## src/rtl/fft_pkg.sv

```systemverilog
// Shared constants, sample type and index helpers for the FFT front end.
package fft_pkg;

    localparam int FFT_DW   = 16;
    localparam int FFT_FRAC = 6;
    localparam int FFT_N    = 8;

    typedef struct packed {
        logic signed [FFT_DW-1:0] re;
        logic signed [FFT_DW-1:0] im;
    } cplx_t;

    // Reverse the low log2n bits of idx (DIT input ordering).
    function automatic int unsigned bitrev(input int unsigned idx, input int unsigned log2n);
        int unsigned r;
        r = 0;
        for (int unsigned b = 0; b < log2n; b++) begin
            r = (r << 1) | ((idx >> b) & 1);
        end
        return r;
    endfunction

endpackage

```

## src/rtl/fft_frame_bank.sv

```systemverilog
// One N-entry complex register bank with a single write port and all lanes
// exposed in parallel as flat buses.
module fft_frame_bank
    import fft_pkg::*;
#(
    parameter int DW = FFT_DW,
    parameter int N  = FFT_N,
    parameter int AW = $clog2(N)
) (
    input  logic            clk,
    input  logic            clr,
    input  logic            we,
    input  logic [AW-1:0]   waddr,
    input  logic [2*DW-1:0] wdata,
    output logic [N*DW-1:0] lane_re,
    output logic [N*DW-1:0] lane_im
);

    generate
        for (genvar gi = 0; gi < N; gi++) begin : g_lane
            logic [DW-1:0] re_reg;
            logic [DW-1:0] im_reg;

            // wdata is packed as {re, im}
            always_ff @(posedge clk) begin
                if (clr) begin
                    re_reg <= '0;
                    im_reg <= '0;
                end else if (we && (waddr == AW'(gi))) begin
                    re_reg <= wdata[2*DW-1:DW];
                    im_reg <= wdata[DW-1:0];
                end
            end

            assign lane_re[gi*DW +: DW] = re_reg;
            assign lane_im[gi*DW +: DW] = im_reg;
        end
    endgenerate

endmodule

```

## src/rtl/fft_frame_loader.sv

```systemverilog
// Ping-pong serial-to-parallel frame loader feeding the 8-point FFT.
// Define FFT_IN_BITREV_EN to store samples in bit-reversed lane order.
module fft_frame_loader
    import fft_pkg::*;
#(
    parameter int DW   = FFT_DW,
    parameter int N    = FFT_N,
    parameter int CNTW = 16
) (
    input  logic            clk,
    input  logic            reset,
    input  logic            s_valid,
    output logic            s_ready,
    input  logic [DW-1:0]   s_re,
    input  logic [DW-1:0]   s_im,
    input  logic            s_last,
    output logic            f_valid,
    input  logic            f_ready,
    output logic [N*DW-1:0] x_re,
    output logic [N*DW-1:0] x_im,
    output logic            frame_err,
    output logic [CNTW-1:0] frame_cnt
);

    localparam int LW = $clog2(N);

    logic            wr_bank_reg;
    logic            rd_bank_reg;
    logic [LW-1:0]   wr_idx_reg;
    logic [1:0]      full_reg;
    logic [CNTW-1:0] frame_cnt_reg;
    logic            frame_err_reg;

    logic            accept;
    logic            consume;
    logic [LW-1:0]   lane;
    logic [N*DW-1:0] a_re, a_im, b_re, b_im;

    assign s_ready = !full_reg[wr_bank_reg];
    assign f_valid = full_reg[rd_bank_reg];
    assign accept  = s_valid && s_ready;
    assign consume = f_valid && f_ready;

`ifdef FFT_IN_BITREV_EN
    assign lane = LW'(bitrev(32'(wr_idx_reg), LW));
`else
    assign lane = wr_idx_reg;
`endif

    // Reset clears bank contents so x_re/x_im read zero afterwards.
    fft_frame_bank #(.DW(DW), .N(N), .AW(LW)) u_bank_a (
        .clk     (clk),
        .clr     (!reset),
        .we      (accept && !wr_bank_reg),
        .waddr   (lane),
        .wdata   ({s_re, s_im}),
        .lane_re (a_re),
        .lane_im (a_im)
    );

    fft_frame_bank #(.DW(DW), .N(N), .AW(LW)) u_bank_b (
        .clk     (clk),
        .clr     (!reset),
        .we      (accept && wr_bank_reg),
        .waddr   (lane),
        .wdata   ({s_re, s_im}),
        .lane_re (b_re),
        .lane_im (b_im)
    );

    assign x_re      = rd_bank_reg ? b_re : a_re;
    assign x_im      = rd_bank_reg ? b_im : a_im;
    assign frame_err = frame_err_reg;
    assign frame_cnt = frame_cnt_reg;

    // A fill sets full[wr_bank] (which was clear) while a consume clears
    // full[rd_bank] (which was set), so the two never target the same bit.
    always_ff @(posedge clk) begin
        if (!reset) begin
            wr_bank_reg   <= 1'b0;
            rd_bank_reg   <= 1'b0;
            wr_idx_reg    <= '0;
            full_reg      <= 2'b00;
            frame_cnt_reg <= '0;
            frame_err_reg <= 1'b0;
        end else begin
            frame_err_reg <= 1'b0;
            if (accept) begin
                if (wr_idx_reg == LW'(N-1)) begin
                    full_reg[wr_bank_reg] <= 1'b1;
                    wr_bank_reg           <= !wr_bank_reg;
                    wr_idx_reg            <= '0;
                end else if (s_last) begin
                    wr_idx_reg    <= '0;
                    frame_err_reg <= 1'b1;
                end else begin
                    wr_idx_reg <= wr_idx_reg + 1'b1;
                end
            end
            if (consume) begin
                full_reg[rd_bank_reg] <= 1'b0;
                rd_bank_reg           <= !rd_bank_reg;
                frame_cnt_reg         <= frame_cnt_reg + 1'b1;
            end
        end
    end

endmodule

```

## config.mk

```make
export PLATFORM = ihp-sg13g2
export DESIGN_NAME = fft_frame_loader
export DESIGN_NICKNAME = d
export VERILOG_FILES = /design/src/rtl/fft_pkg.sv /design/src/rtl/fft_frame_bank.sv /design/src/rtl/fft_frame_loader.sv
export SDC_FILE = /design/constraint.sdc
export NUM_CORES = 1
export LEC_CHECK = 0
export BUFFER_PORTS_ARGS = -buffer_cell sg13g2_buf_2
export CORE_MARGIN = 20
export CORE_UTILIZATION = 55
export DETAILED_ROUTE_END_ITERATION = 8
export PLACE_DENSITY = 0.86
export SETUP_SLACK_MARGIN = 0.4
export SKIP_LAST_GASP = 1
export SLEW_MARGIN = 20
export SYNTH_ARGS = -nofsm -noshare
export SYNTH_HDL_FRONTEND = slang
export SYNTH_SLANG_ARGS = --single-unit
```

## constraint.sdc

```tcl
create_clock -name clk -period 1.8 [get_ports clk]
set_clock_uncertainty 0.2 [all_clocks]
set_input_delay 0.36 -clock clk [delete_from_list [all_inputs] [get_ports clk]]
set_output_delay 0.36 -clock clk [all_outputs]
set_load 0.01 [all_outputs]
```

# == After elaboration in Yosys (flattened, before gate mapping) ==
# Cells that the tools add are included.
# totals
register_bits,536
output_inout_bits,275
# op_classes
eq_ne,7
magnitude_cmp,4
muxes,17
add_sub_neg,2
n_reduce_logical,28
bitwise,5
# op_table
operator,n
$mux 128,2
$logic_and 1x1->1,22
$add 16x1->16 const B,1
$eq 3x3->1 const B,4
$mux 2,4
$mux 1,7
$eq 3x2->1 const B,2
$mux 3,2
$lt 1x2->1 const B,2
$add 3x1->3 const B,1
$eq 3x1->1 const B,1
$logic_not 1->1,3
$logic_not 3->1,1
$reduce_or 3->1,1
$and 2x2->2,1
$demux 1 s1,2
$ge 1x1->1 const B,2
$not 1->1,2
$not 2->2,1
$or 2x2->2,1
$reduce_and 2->1,1

# == Logic depth before layout (Yosys ltp) ==
# Gate-level depths: netlist (run 1).
# depth
ltp_word,10
ltp_mapped,8
mapped_depth_nobuf,4

# == Cells and area by module ==
# From an unflattened synthesis (run 1), not the netlist that was laid out.
# unflattened
hier_cells,2319
hier_area_um2,49132.1
# by_module_without_submodules
mod,cells_each,area_each_um2,n_inst
fft_frame_bank,946,20938.2,2
fft_frame_loader,427,7255.7,1

# == Worst setup path before layout (run 1) ==
# OpenSTA, ideal clock, no wires.
# synth_path
kind,input port to flip-flop
from,input f_ready
to,register frame_cnt_reg[11] (netlist: frame_cnt[11])
setup_ns,0.126
arrival_ns,1.108
path_slack_ns,0.365
n_path_buf,3
cell_stages,7
path_cell_list,buf_4 > and4_1 > buf_4 > nand4_1 > buf_2 > or3_1 > a21oi_1
# synth_via
elab_chain_len,1
# synth_lines
element,line_no,text
start: declaration,fft_frame_loader.sv:18,"input logic f_ready,"
$logic_and 1x1->1,fft_frame_loader.sv:42,assign consume = f_valid && f_ready;
end signal: assignment,fft_frame_loader.sv:103,frame_cnt_reg <= frame_cnt_reg + 1'b1;
end: declaration,fft_frame_loader.sv:31,logic [CNTW-1:0] frame_cnt_reg;
# No other way between the ends.
# A chain may end at the register's enable or synchronous reset.

# == Worst setup path after layout (run 1) ==
# layout_path
from,register rd_bank_reg
to,output x_im[32]
# layout_via
elab_chain_len,1
# layout_lines
element,line_no,text
start: declaration,fft_frame_loader.sv:28,logic rd_bank_reg;
start signal: assignment,fft_frame_loader.sv:102,rd_bank_reg <= !rd_bank_reg;
$mux 128,fft_frame_loader.sv:72,assign x_im = rd_bank_reg ? b_im : a_im;
end: declaration,fft_frame_loader.sv:20,"output logic [N*DW-1:0] x_im,"
# No other way between the ends.

==> impl.org, run 1 <==
** Run status
- Run status :: complete, but fails checks
- Violated checks :: max-fanout violations

** Yosys
- Top cell type by total area after synthesis :: sg13g2_dfrbpq_1
- Post-synthesis instance area :: approximately 49000 µm²
- After synthesis the netlist holds a flip-flop and latch count of ~540.
- For this run, the register share of the synthesized area comes to 0.540.
- After synthesis, the netlist uses 31 different library cells.
- Share of the synthesized area in the top cell type :: 0.540
- Counting every instance in the synthesized netlist gives 2628.
- Most used flip-flop cell after synthesis :: sg13g2_dfrbpq_1
- Total of warnings raised by yosys :: 1
- By area the synthesized netlist is led by sg13g2_dfrbpq_1, sg13g2_mux2_1, sg13g2_a21oi_1, sg13g2_nand2b_1, sg13g2_nand2_1.
- Mean instance size in the synthesized netlist :: ~18 µm²

** Hold path
- The path class of the tightest hold or removal check is in2reg.
- Hold Path Origin :: s_re[2]
- Instance count along the most critical hold path :: 3

** Critical path
- First element of the critical path :: rd_bank_reg
- Data on the critical path is required at its endpoint by 1.24 ns.
- The endpoint identified for the worst register-to-register timing path is frame_cnt[14].
- Of all nets on the critical path, the largest fanout is 8.
- Data on the critical path arrives at its endpoint at about 1.2 ns.
- Number of cells traversed by the worst register-to-register path :: 7
- Category of the worst setup path capture point :: output pin
- Worst Setup Start Kind :: flop
- Critical Path End :: x_im[32]
- The critical path in this run is classified as reg2out.
- Crit Reg-Reg Startpoint :: rd_bank_reg
- The setup check on the worst reg-to-reg path leaves a slack of between 0.2 and 0.25 ns.

** Clocking
- CTS tree :: built
- Counting every sink on the clock net gives between 500 and 600.
- Max H-tree Level :: 4
- Clock latency on the worst-skew pair :: about 0.33 ns
- Clock Root Buffer :: sg13g2_buf_16
- CTS clk-pin slew, worst paths :: ~0.030 ns
- Clock tree synthesis inserted a total of between 80 and 90 buffers.
- Largest buffer count on any clock path :: 3

** Global route
- Entering global routing, the biggest net connects 17 pins.
- The first global-routing pass estimated 161 mm of wire.
- Via count of the first global-routing pass :: around 22000
- After global routing the overflow that remains totals 0.
- Tot GR Track Use :: 0.121
- The number of antenna violations at the first check in global routing was 1.

** Detailed routing
- Routed WL per cell :: around 29 µm
- The count of nets left with antenna violations once routing finished came out at 0.
- Via density per instance :: 5.72
- The detailed router placed approximately 22000 vias in this run.
- The final layout contains routed wiring with a total length of ~110 mm.
- Number of design-rule violations left by the first detailed-router iteration :: 1106
- The first TritonRoute pass finished after 5 iterations.
- In the routed design, unresolved DRC markers number 0.

** STA
- The number of max-fanout violations in the final report is 1.
- Derived from the worst setup path, the maximum achievable clock frequency is 578 MHz.
- RSZ-0062 raised after global routing :: yes
- Worst-Margin Slew :: ~0.29 ns
- Count of pins over their slew limit :: 0
- Of the available clock period, the critical path in the final layout requires 0.961.
- The worst path needs approximately 1.7 ns of the cycle, external delays included.
- Number of hold violations in the final report :: 0
- In this run the tightest slew margin relative to its limit is 0.885.
- Final count of negative-setup-slack endpoints :: 0

** Power and ir drop
- PD cells :: roughly 450 nW/µm²
- Static power due to leakage :: roughly 2000 nW
- VDD IR max :: around 16000 µV

** Place
- Buffers added on ports :: just over 300
- Once placement completed, the tool counted placed cells totaling roughly 3600.
- Routability-driven placement finished with a final weighted congestion of between 0.5 and 0.6.
- Detailed placement HPWL :: 78.7 mm

** Layout
- Ant diodes :: 0
- Excluding fillers, the count of instances in the completed layout stands at around 3800.
- Final core utilization :: 0.729
- Synth-to-layout area growth :: 29.7%
- Leaving out fill and tap cells, the most frequent cells in the layout are sg13g2_tiehi, sg13g2_dfrbpq_1, sg13g2_nand2b_1.
- Of the cells placed in the final design, the portion with a size suffix greater than 1 is 0.181.
- At the end of the flow, the number of nets in the layout was about 3800.
- The library cell used most frequently in the layout, excluding fill and tap cells, is sg13g2_tiehi.

** Floorplan
- Chip width :: between 300 and 400 µm
- Tap cells :: 0
- The floorplan step defined a die boundary enclosing about 110000 µm².
- Placeable core region :: 86500 µm²
- The die is approximately 340 µm tall.
- IO Count :: 312
- Starting density of the core :: 0.562
- The initialized floorplan defines 77 standard-cell rows.

** Run
- Reported max-cap violation count :: 0
[kinds of logic after synthesis]
kind of cell              after synthesis  share of synthesized area
and+or+nand+nor                      1006                      0.176
DFF                                   536                      0.540
xor gates and xnor gates                9                    0.00269
muxes                                 356                      0.133
AOI/OAI and AO/OA                     436                     0.0814
buffers and inverters                 284                     0.0667
other                                   1                   0.000149
[how the worst min path moves through the flow]
stage	endpoint	slack, ns
after floorplan	u_bank_b.g_lane[3].re_reg[11]	0.08
after global placement	u_bank_a.g_lane[2].im_reg[0]	0.09
after detailed placement	u_bank_b.g_lane[7].re_reg[0]	0.09
after CTS	u_bank_b.g_lane[3].re_reg[2]	0.003
after global routing	u_bank_b.g_lane[3].re_reg[2]	0.007
final	u_bank_b.g_lane[3].re_reg[2]	0.05
[cell type report]
| cell class | count | area, µm² |
|---|---|---|
| flip-flops and latches | 536 | 26300 |
| fillers | 3421 | 23400 |
| multi-input cells | 1807 | 19300 |
| repair buffers | 793 | 9110 |
| clock buffers | 97 | 4400 |
| tie cells | 536 | 3890 |
| inverters | 6 | 36.3 |
[cell usage after synthesis, types with 6 or more instances]
library cell     number
sg13g2_a21oi_1      428
sg13g2_and2_1       100
sg13g2_buf_1        153
sg13g2_buf_2         18
sg13g2_buf_4         65
sg13g2_buf_8         42
sg13g2_dfrbpq_1     536
sg13g2_inv_1          6
sg13g2_mux2_1       356
sg13g2_nand2_1      415
sg13g2_nand2_2        7
sg13g2_nand2b_1     418
sg13g2_nand3_1        9
sg13g2_nand4_1        6
sg13g2_nor2_1        15
sg13g2_nor3_2         9
sg13g2_o21ai_1        8
sg13g2_xor2_1         8
[metal layers]
layer	part of all wire	vias up	wire length, µm	global-route usage
Metal1	-	10900	-	-
Metal2	0.54	10200	59400	0.304
Metal3	0.42	570	46300	0.187
Metal4	0.035	7	3890	0.00302
Metal5	0.00066	-	72	0
[critical path, cell delays in order (launching register included)]
cell and delay (ns):
sg13g2_dfrbpq_2 0.22, sg13g2_buf_8 0.12, sg13g2_buf_16 0.09, sg13g2_buf_2 0.09, sg13g2_mux2_2 0.21, sg13g2_buf_2 0.10
[where the power goes]
part | internal [mW] | switching (mW)
clock network | 7.81 | 3.77
logic | 0.265 | 0.583
registers | 16.2 | 0.0262
total | 24.3 | 4.38
[timing repair]
action                                  CTS  global route
pin swaps                                 9            14
endpoints found under the setup margin  685           661
gates resized for setup                 170           107
hold buffers                              8             0
setup buffers                            30            14
hold endpoints to repair                  8             0
[per-stage QoR]
stage | instance area, µm² | worst slack (ns) | total power [mW] | setup TNS, ns | hold slack [ns]
2_1_floorplan | 52500 | 0.405 | 16.8 | 0 | 0.0804
3_5_place_dp | 56200 | 0.0690 | 17.1 | 0 | 0.0925
5_1_grt | 63000 | -0.0395 | 29.2 | -1.74 | 0.00699
3_3_place_gp | 56200 | 0.117 | 17.1 | 0 | 0.0878
4_1_cts | 62200 | 0.00782 | 28.6 | 0 | 0.00287
6_report | 63000 | 0.0703 | 28.7 | 0 | 0.0514
Power figures use the tool's default switching activity.
==> inputs of run 2 (changes only) <==
==> constraint.sdc (replaced) <==
create_clock -name clk -period 2 [get_ports clk]
set_clock_uncertainty 0.2 [all_clocks]
set_input_delay 0.4 -clock clk [delete_from_list [all_inputs] [get_ports clk]]
set_output_delay 0.4 -clock clk [all_outputs]
set_load 0.01 [all_outputs]
==> run 2 against run 1 <==
  * The run still ends with max-fanout violations unresolved
  * First-iteration DRC count increased by 27%
  * Count of clock-buffer cells in the layout unchanged
  * Flip-flop and latch count unchanged
  * Global-route usage increased by 0.24 points
  * Register-to-register slack improved by 0.17 ns
  * Die area unchanged
  * Clock power decreased by 9%
  * Worst hold slack improved by 0.020 ns
  * Critical path depth increased by 1
  * Largest cell class unchanged
  * Largest power group unchanged
==> impl.org, run 2 (synthesis results as in run 1) <==
** Run status
- Run status: complete, but fails checks (unchanged).
- Violated checks :: max-fanout violations (unchanged)

** Detailed routing
- Number of design-rule violations left by the first detailed-router iteration :: 1410 (was 1106)
- Total routed wirelength :: 112 mm (was 110 mm)
- Via count of the routed design :: 21500 (was 21600)
- The ratio of routed vias to standard cells came to 5.74 (was 5.72).
- The residual DRC count was 0 (unchanged).
- The residual antenna-violating net count after detailed routing was 0 (unchanged).
- The number of detailed-routing iterations run before antenna repair came to 5 (unchanged).
- The mean routed wirelength per cell is 30.0 µm (was 29.1 µm).

** Global route
- Global route overflow :: 0 (unchanged)
- The global routing usage summed across all routing layers came to 0.123 (was 0.121).
- The largest net degree at the start of global routing was 17 (unchanged).
- Wire length of the first global-routing pass :: 163 mm (was 161 mm)
- The number of global-route vias before repair came to 21900 (was 21800).
- The number of antenna violations at the first check in global routing is 0 (was 1).

** Layout
- The number of fillers in the final layout is 3558 (was 3421).
- The antenna diode count is 0 (unchanged).
- Highest-count cells in the layout ignoring fill and taps :: sg13g2_tiehi, sg13g2_dfrbpq_1, sg13g2_a21oi_1 (was sg13g2_tiehi, sg13g2_dfrbpq_1, sg13g2_nand2b_1)
- The post-layout net count came to 3768 (was 3801).
- Most common library cell in the layout ignoring fill and taps :: sg13g2_tiehi (unchanged)
- The area added between synthesis and finish is 27.7% (was 29.7%).
- The fraction of layout instances using a drive strength above 1 came to 0.166 (was 0.181).

** Power and ir drop
- VDD IR max :: 8530 µV (was 16200 µV)
- Power Internal :: 21.8 mW (was 24.3 mW)
- The sequential group share of total power was 0.566 (was 0.567).
- The part of the total power dissipated in combinational logic was 0.028 (was 0.030).
- The fraction of power spent switching nets is 0.154 (was 0.153).
- The power dissipated by switching net loads is 3.98 mW (was 4.38 mW).
- The ratio of total power to cell area was 416 nW/µm² (was 455 nW/µm²).
- Clk pwr share :: 0.406 (was 0.404)
- The static leakage is 2020 nW (was 2010 nW).

** STA
- Number of max-fanout violations in the final report :: 1 (unchanged)
- Rel. slew slack :: 0.883 (was 0.885)
- RSZ-0062 raised after global routing: yes (unchanged).
- Crit share post-route :: 0.905
- Number of hold violations in the final report :: 0 (unchanged)
- Final count of negative-setup-slack endpoints :: 0 (unchanged)
- The final number of max-transition violations is 0 (unchanged).
- The worst hold margin is 0.0717 ns (was 0.0514 ns).
- Final period demand of the worst path :: ~1.8 ns
- Maximum clock rate :: around 550 MHz
- The transition time of the tightest slew-check pin was 0.293 ns (was 0.289 ns).
- The sum of negative setup slack was 0 ns (unchanged).

** Floorplan
- Die footprint :: 114000 µm² (unchanged)
- The row count is 77 (unchanged).
- The initial standard-cell utilization of the core is 0.562 (unchanged).
- The chip height came to 337 µm (unchanged).
- The horizontal die dimension was 337 µm (unchanged).
- The core area came to 86500 µm² (unchanged).
- Tap cells :: 0 (unchanged)
- IO Count :: 312 (unchanged)

** Place
- Detailed placement HPWL :: 79.1 mm (was 78.7 mm)
- Buffers added on ports :: 311 (unchanged)
- The routability congestion estimate from global placement came to 0.533 (was 0.534).

** Critical path
- Worst Setup Start Kind :: flop (unchanged)
- The data arrival time of the critical path was 1.21 ns (was 1.17 ns).
- The type of the worst setup path is reg2out (unchanged).
- Maximum fanout count along the critical path :: 8 (unchanged)
- The endpoint required time on the critical path is 1.40 ns (was 1.24 ns).
- Category of the worst setup path capture point :: output pin (unchanged)
- Number of cells traversed by the worst register-to-register path :: 9 (was 7)

** Clocking
- The latest clock arrival within the worst-skew pair is 0.33 ns (about the same).
- CTS clk-pin slew, worst paths :: 0.02 ns (was 0.03 ns)
- Max H-tree Level :: 4 (unchanged)
- The sink count of the clock tree came to 536 (unchanged).
- Largest buffer count on any clock path :: 3 (unchanged)
- The CTS tree is built (unchanged).
- The number of CTS-inserted buffers is 84 (unchanged).
- The CTS root buffer was sg13g2_buf_16 (unchanged).

** Hold path
- Worst hold-check path type :: in2reg (unchanged)
- The instance count along the most critical hold path came to 3 (unchanged).

** Run
- Reported max-cap violation count :: 0 (unchanged)
-- run 2: repair_timing --
action | in CTS | in global routing
pin swaps | 1 | 5
resized for setup | 181 | 52
setup buffers | 17 | 13
hold buffers | 0 | 0
endpoints found under the setup margin | 299 | 505
hold endpoints to repair | 0 | 0
-- run 2: layer usage --
layer	track usage	wire, µm
Metal5	0	77
Metal4	0.00437	5280
Metal3	0.191	47800
Metal2	0.308	58900
-- run 2: worst paths after layout --
| check | slack [ns] | end | startpoint |
|---|---|---|---|
| hold reg to reg | 0.10 | u_bank_a.g_lane[1].im_reg[7] | u_bank_a.g_lane[1].im_reg[7] |
| setup reg to reg | 0.38 | frame_cnt[13] | rd_bank_reg |
| hold / removal | 0.07 | u_bank_b.g_lane[6].im_reg[9] | s_im[9] |
| setup / recovery | 0.19 | x_im[32] | rd_bank_reg |
-- run 2: metrics by stage --
step	utilization	worst slack, ns	power (mW)	instance area (µm²)	instances
floorplan	-	0.525	15.2	52500	3163
global route	0.718	0.0550	26.3	62100	3742
detailed placement	0.644	0.0234	15.4	55700	3615
global placement	0.644	0.155	15.4	55700	3614
finish	0.718	0.189	25.8	62100	3742
CTS	0.712	0.122	25.7	61600	3729
-- run 2: layout make-up --
cell class / instances / area, µm² / area share
flip-flops and latches: 536 / 26300 / 0.423
multi-input cells: 1807 / 19200 / 0.309
repair buffers: 760 / 8320 / 0.134
clock buffers: 97 / 4400 / 0.0709
tie cells: 536 / 3890 / 0.0627
inverters: 6 / 34.5 / 0.000555
-- run 2: worst max-delay path: stages (launching register included) --
cell	delay, ns
sg13g2_dfrbpq_2	0.20
sg13g2_buf_8	0.09
sg13g2_buf_16	0.09
sg13g2_buf_16	0.09
sg13g2_buf_8	0.08
sg13g2_mux2_1	0.20
sg13g2_buf_2	0.11
-- run 2: power groups by stage --
stage / sequential (mW) / combinational, mW / clock, mW
finish: 14.6 / 0.720 / 10.5
global route: 14.6 / 0.796 / 10.8
CTS: 14.6 / 0.680 / 10.4
detailed placement: 14.7 / 0.673 / 0
global placement: 14.7 / 0.666 / 0
floorplan: 14.7 / 0.428 / 0
==> inputs of run 3 (changes only) <==
==> constraint.sdc (replaced) <==
create_clock -name clk -period 2.2 [get_ports clk]
set_clock_uncertainty 0.2 [all_clocks]
set_input_delay 0.44 -clock clk [delete_from_list [all_inputs] [get_ports clk]]
set_output_delay 0.44 -clock clk [all_outputs]
set_load 0.01 [all_outputs]
==> run 3 against run 2 <==
  * The flow still finishes with violations (max-fanout violations)
  * Combinational power down 9.4%
  * Die area unchanged
  * Worst setup slack gained 0.18 ns
  * Flip-flop and latch count is the same
  * Design area rose by 0.25%
  * Count of clock-buffer cells in the layout is the same
  * Largest cell class unchanged
  * Clock power is 9.8% lower
  * Final cell count fell by 0.35%
  * First-iteration DRC count decreased by 8.4%
==> impl.org, run 3 (synthesis results as in run 1) <==
** Run status
- Run status :: complete, but fails checks (unchanged)
- Violated checks: max-fanout violations (unchanged).

** Power and ir drop
- The sequential group share of total power is 0.568 (was 0.566).
- The power dissipated by switching net loads came to 3.56 mW (was 3.98 mW).
- The static leakage came to 2040 nW (was 2020 nW).
- The cell-internal power came to 19.9 mW (was 21.8 mW).
- Part of the power in combinational logic :: 0.028 (about the same)
- The ratio of total power to cell area was 376 nW/µm² (was 416 nW/µm²).
- Clk pwr share :: 0.404 (was 0.406)
- The maximum vdd ir drop came to 14000 µV (was 8530 µV).
- Switching power share of the total :: 0.152 (was 0.154)

** Floorplan
- The initial standard-cell utilization of the core came to 0.562 (unchanged).
- The row count was 77 (unchanged).
- Tap cells :: 0 (unchanged)
- Vertical die dimension :: 337 µm (unchanged)
- IO Count :: 312 (unchanged)
- Placeable core region :: 86500 µm² (unchanged)
- Die footprint :: 114000 µm² (unchanged)
- The horizontal die dimension came to 337 µm (unchanged).

** STA
- The sum of negative setup slack was 0 ns (unchanged).
- Number of max-fanout violations in the final report :: 1 (unchanged)
- RSZ-0062 raised after global routing: yes (unchanged).
- Final count of negative-setup-slack endpoints :: 0 (unchanged)
- Final period demand of the worst path :: 1.83 ns
- Maximum clock rate :: ~550 MHz
- Of the available clock period, the critical path in the final layout requires 0.832.
- Rel. slew slack :: 0.819 (was 0.883)
- The number of failing hold endpoints at the final stage is 0 (unchanged).
- The transition time of the tightest slew-check pin was 0.453 ns (was 0.293 ns).
- The final number of max-transition violations is 0 (unchanged).

** Place
- The HPWL after detailed placement was 78.0 mm (was 79.1 mm).
- Final estimated routing congestion in global placement :: 0.532 (was 0.533)
- The count of buffers from port buffering is 311 (unchanged).
- The instance area after placement came to 55600 µm² (was 55700 µm²).

** Detailed routing
- The residual DRC count came to 0 (unchanged).
- The number of detailed-routing iterations run before antenna repair is 5 (unchanged).
- Routed WL per cell :: 29.5 µm (was 30.0 µm)
- Total routed wirelength :: 110 mm (was 112 mm)
- Via density per instance :: 5.73 (was 5.74)
- Via count of the routed design :: 21400 (was 21500)
- The DRC violation total after the first TritonRoute iteration is 1292 (was 1410).
- Antenna-violating nets left :: 0 (unchanged)

** Clocking
- Max H-tree Level :: 4 (unchanged)
- The latest clock arrival within the worst-skew pair is 0.32 ns (was 0.33 ns).
- CTS tree :: built (unchanged)
- The sink count of the clock tree came to 536 (unchanged).
- The worst-case clock buffer depth came to 3 (unchanged).
- Clock Root Buffer :: sg13g2_buf_16 (unchanged)
- CTS clk-pin slew, worst paths :: 0.03 ns (was 0.02 ns)
- CTS Buf Count :: 84 (unchanged)

** Layout
- The number of fillers in the final layout was 3456 (was 3558).
- Synth-to-layout area growth :: 28.0% (was 27.7%)
- The fraction of layout instances using a drive strength above 1 came to 0.154 (was 0.166).
- Ant diodes :: 0 (unchanged)
- Highest-count cells in the layout ignoring fill and taps :: sg13g2_tiehi, sg13g2_dfrbpq_1, sg13g2_a21oi_1 (unchanged)
- The post-layout net count came to 3755 (was 3768).
- The most common library cell in the layout ignoring fill and taps is sg13g2_tiehi (unchanged).
- Design Area, Final :: 62200 µm² (was 62100 µm²)

** Critical path
- Cells along the critical path :: buf_8 > buf_16 > buf_16 > buf_16 > mux2_1 > buf_2 (was buf_8 > buf_16 > buf_16 > buf_8 > mux2_1 > buf_2)
- The worst reg2reg path depth was 9 (unchanged).
- The endpoint required time on the critical path was 1.56 ns (was 1.40 ns).
- The cell with the largest stage delay on the worst path is sg13g2_dfrbpq_2 (unchanged).
- Crit Reg-Reg Startpoint :: rd_bank_reg (unchanged)
- Worst stage delay on the critical path :: 0.21 ns (was 0.20 ns)
- Top cell by count, worst path :: sg13g2_buf_16
- The capture instance of the worst register-to-register path is frame_cnt[15] (was frame_cnt[13]).
- Signal arrival time at the worst endpoint :: 1.19 ns (was 1.21 ns)
- Category of the worst setup path capture point :: output pin (unchanged)
- Maximum fanout count along the critical path :: 8 (unchanged)
- The reg2reg setup slack is 0.42 ns (was 0.38 ns).
- The launching element type of the critical path is a flop (unchanged).
- Path type of the worst setup path :: reg2out (unchanged)

** Global route
- Maximum number of pins on one net before global-route repair :: 17 (unchanged)
- Via count of the first global-routing pass :: 21700 (was 21900)
- Wire length of the first global-routing pass :: 161 mm (was 163 mm)
- The global route total overflow was 0 (unchanged).
- Antenna violations before repair :: 0 (unchanged)
- Tot GR Track Use :: 0.121 (was 0.123)

** Hold path
- The instance count along the most critical hold path was 2 (was 3).
- Worst hold-check path type :: reg2reg (was in2reg)
- Hold Path Origin :: u_bank_a.g_lane[7].im_reg[7] (was s_im[9])
- The worst hold path endpoint was u_bank_a.g_lane[7].im_reg[7] (was u_bank_b.g_lane[6].im_reg[9]).

** Run
- Reported max-cap violation count :: 0 (unchanged)
==> run 3: power by group through the flow <==
stage	combinational, mW	sequential [mW]	clock (mW)
floorplan	0.389	13.4	0
global placement	0.601	13.4	0
detailed placement	0.610	13.4	0
CTS	0.618	13.3	9.45
global route	0.724	13.3	9.80
finish	0.652	13.3	9.47
==> run 3: timing repair <==
action / 4_1_cts / 5_1_grt
setup endpoints to repair: 282 / 292
gates resized for setup: 138 / 63
pin swaps: 0 / 2
setup buffers: 8 / 20
hold buffers: 0 / 0
==> run 3: worst max-delay path, delay by kind of cell, from the launching register on <==
kind | cells | cell delay, ns
mux | 1 | 0.19
buf+inv | 5 | 0.44
flops | 1 | 0.21
==> run 3: final cells by class <==
cell class                 count  area [µm²]  area share
sequential                   536       26300       0.422
multi-input combinational   1807       19100       0.308
timing repair buffer         747        8510       0.137
clock buffer                  97        4400      0.0707
tie                          536        3890      0.0625
inverter                       6        32.7    0.000525
==> run 3: worst max path at each step <==
stage	from	endpoint	slack [ns]	depth (start not counted)
after floorplan	f_ready	frame_cnt[11]	0.69	7
after global placement	s_valid	u_bank_a.g_lane[4].re_reg[3]	0.14	6
after detailed placement	s_valid	u_bank_a.g_lane[4].re_reg[1]	0.11	6
after CTS	rd_bank_reg	x_re[111]	0.32	5
after global routing	rd_bank_reg	x_im[117]	0.25	6
final	rd_bank_reg	x_im[97]	0.37	6
==> run 3: metrics by stage <==
step                instances  power [mW]  utilization  hold WS (ns)  worst slack (ns)
global placement         3603        14.0        0.643        0.0888             0.135
floorplan                3163        13.8            -        0.0804             0.685
finish                   3729        23.4        0.720         0.100             0.370
global route             3729        23.8        0.720        0.0639             0.247
CTS                      3709        23.4        0.708        0.0360             0.322
detailed placement       3604        14.0        0.643        0.0923             0.107
==> run 3: routing by layer <==
metal	vias to the layer above	share of wire	wire length [µm]	track usage
Metal4	6	0.042	4660	0.00437
Metal5	-	0.00041	45	0
Metal3	619	0.42	46600	0.187
Metal2	9974	0.53	58600	0.304
Metal1	10800	-	-	-
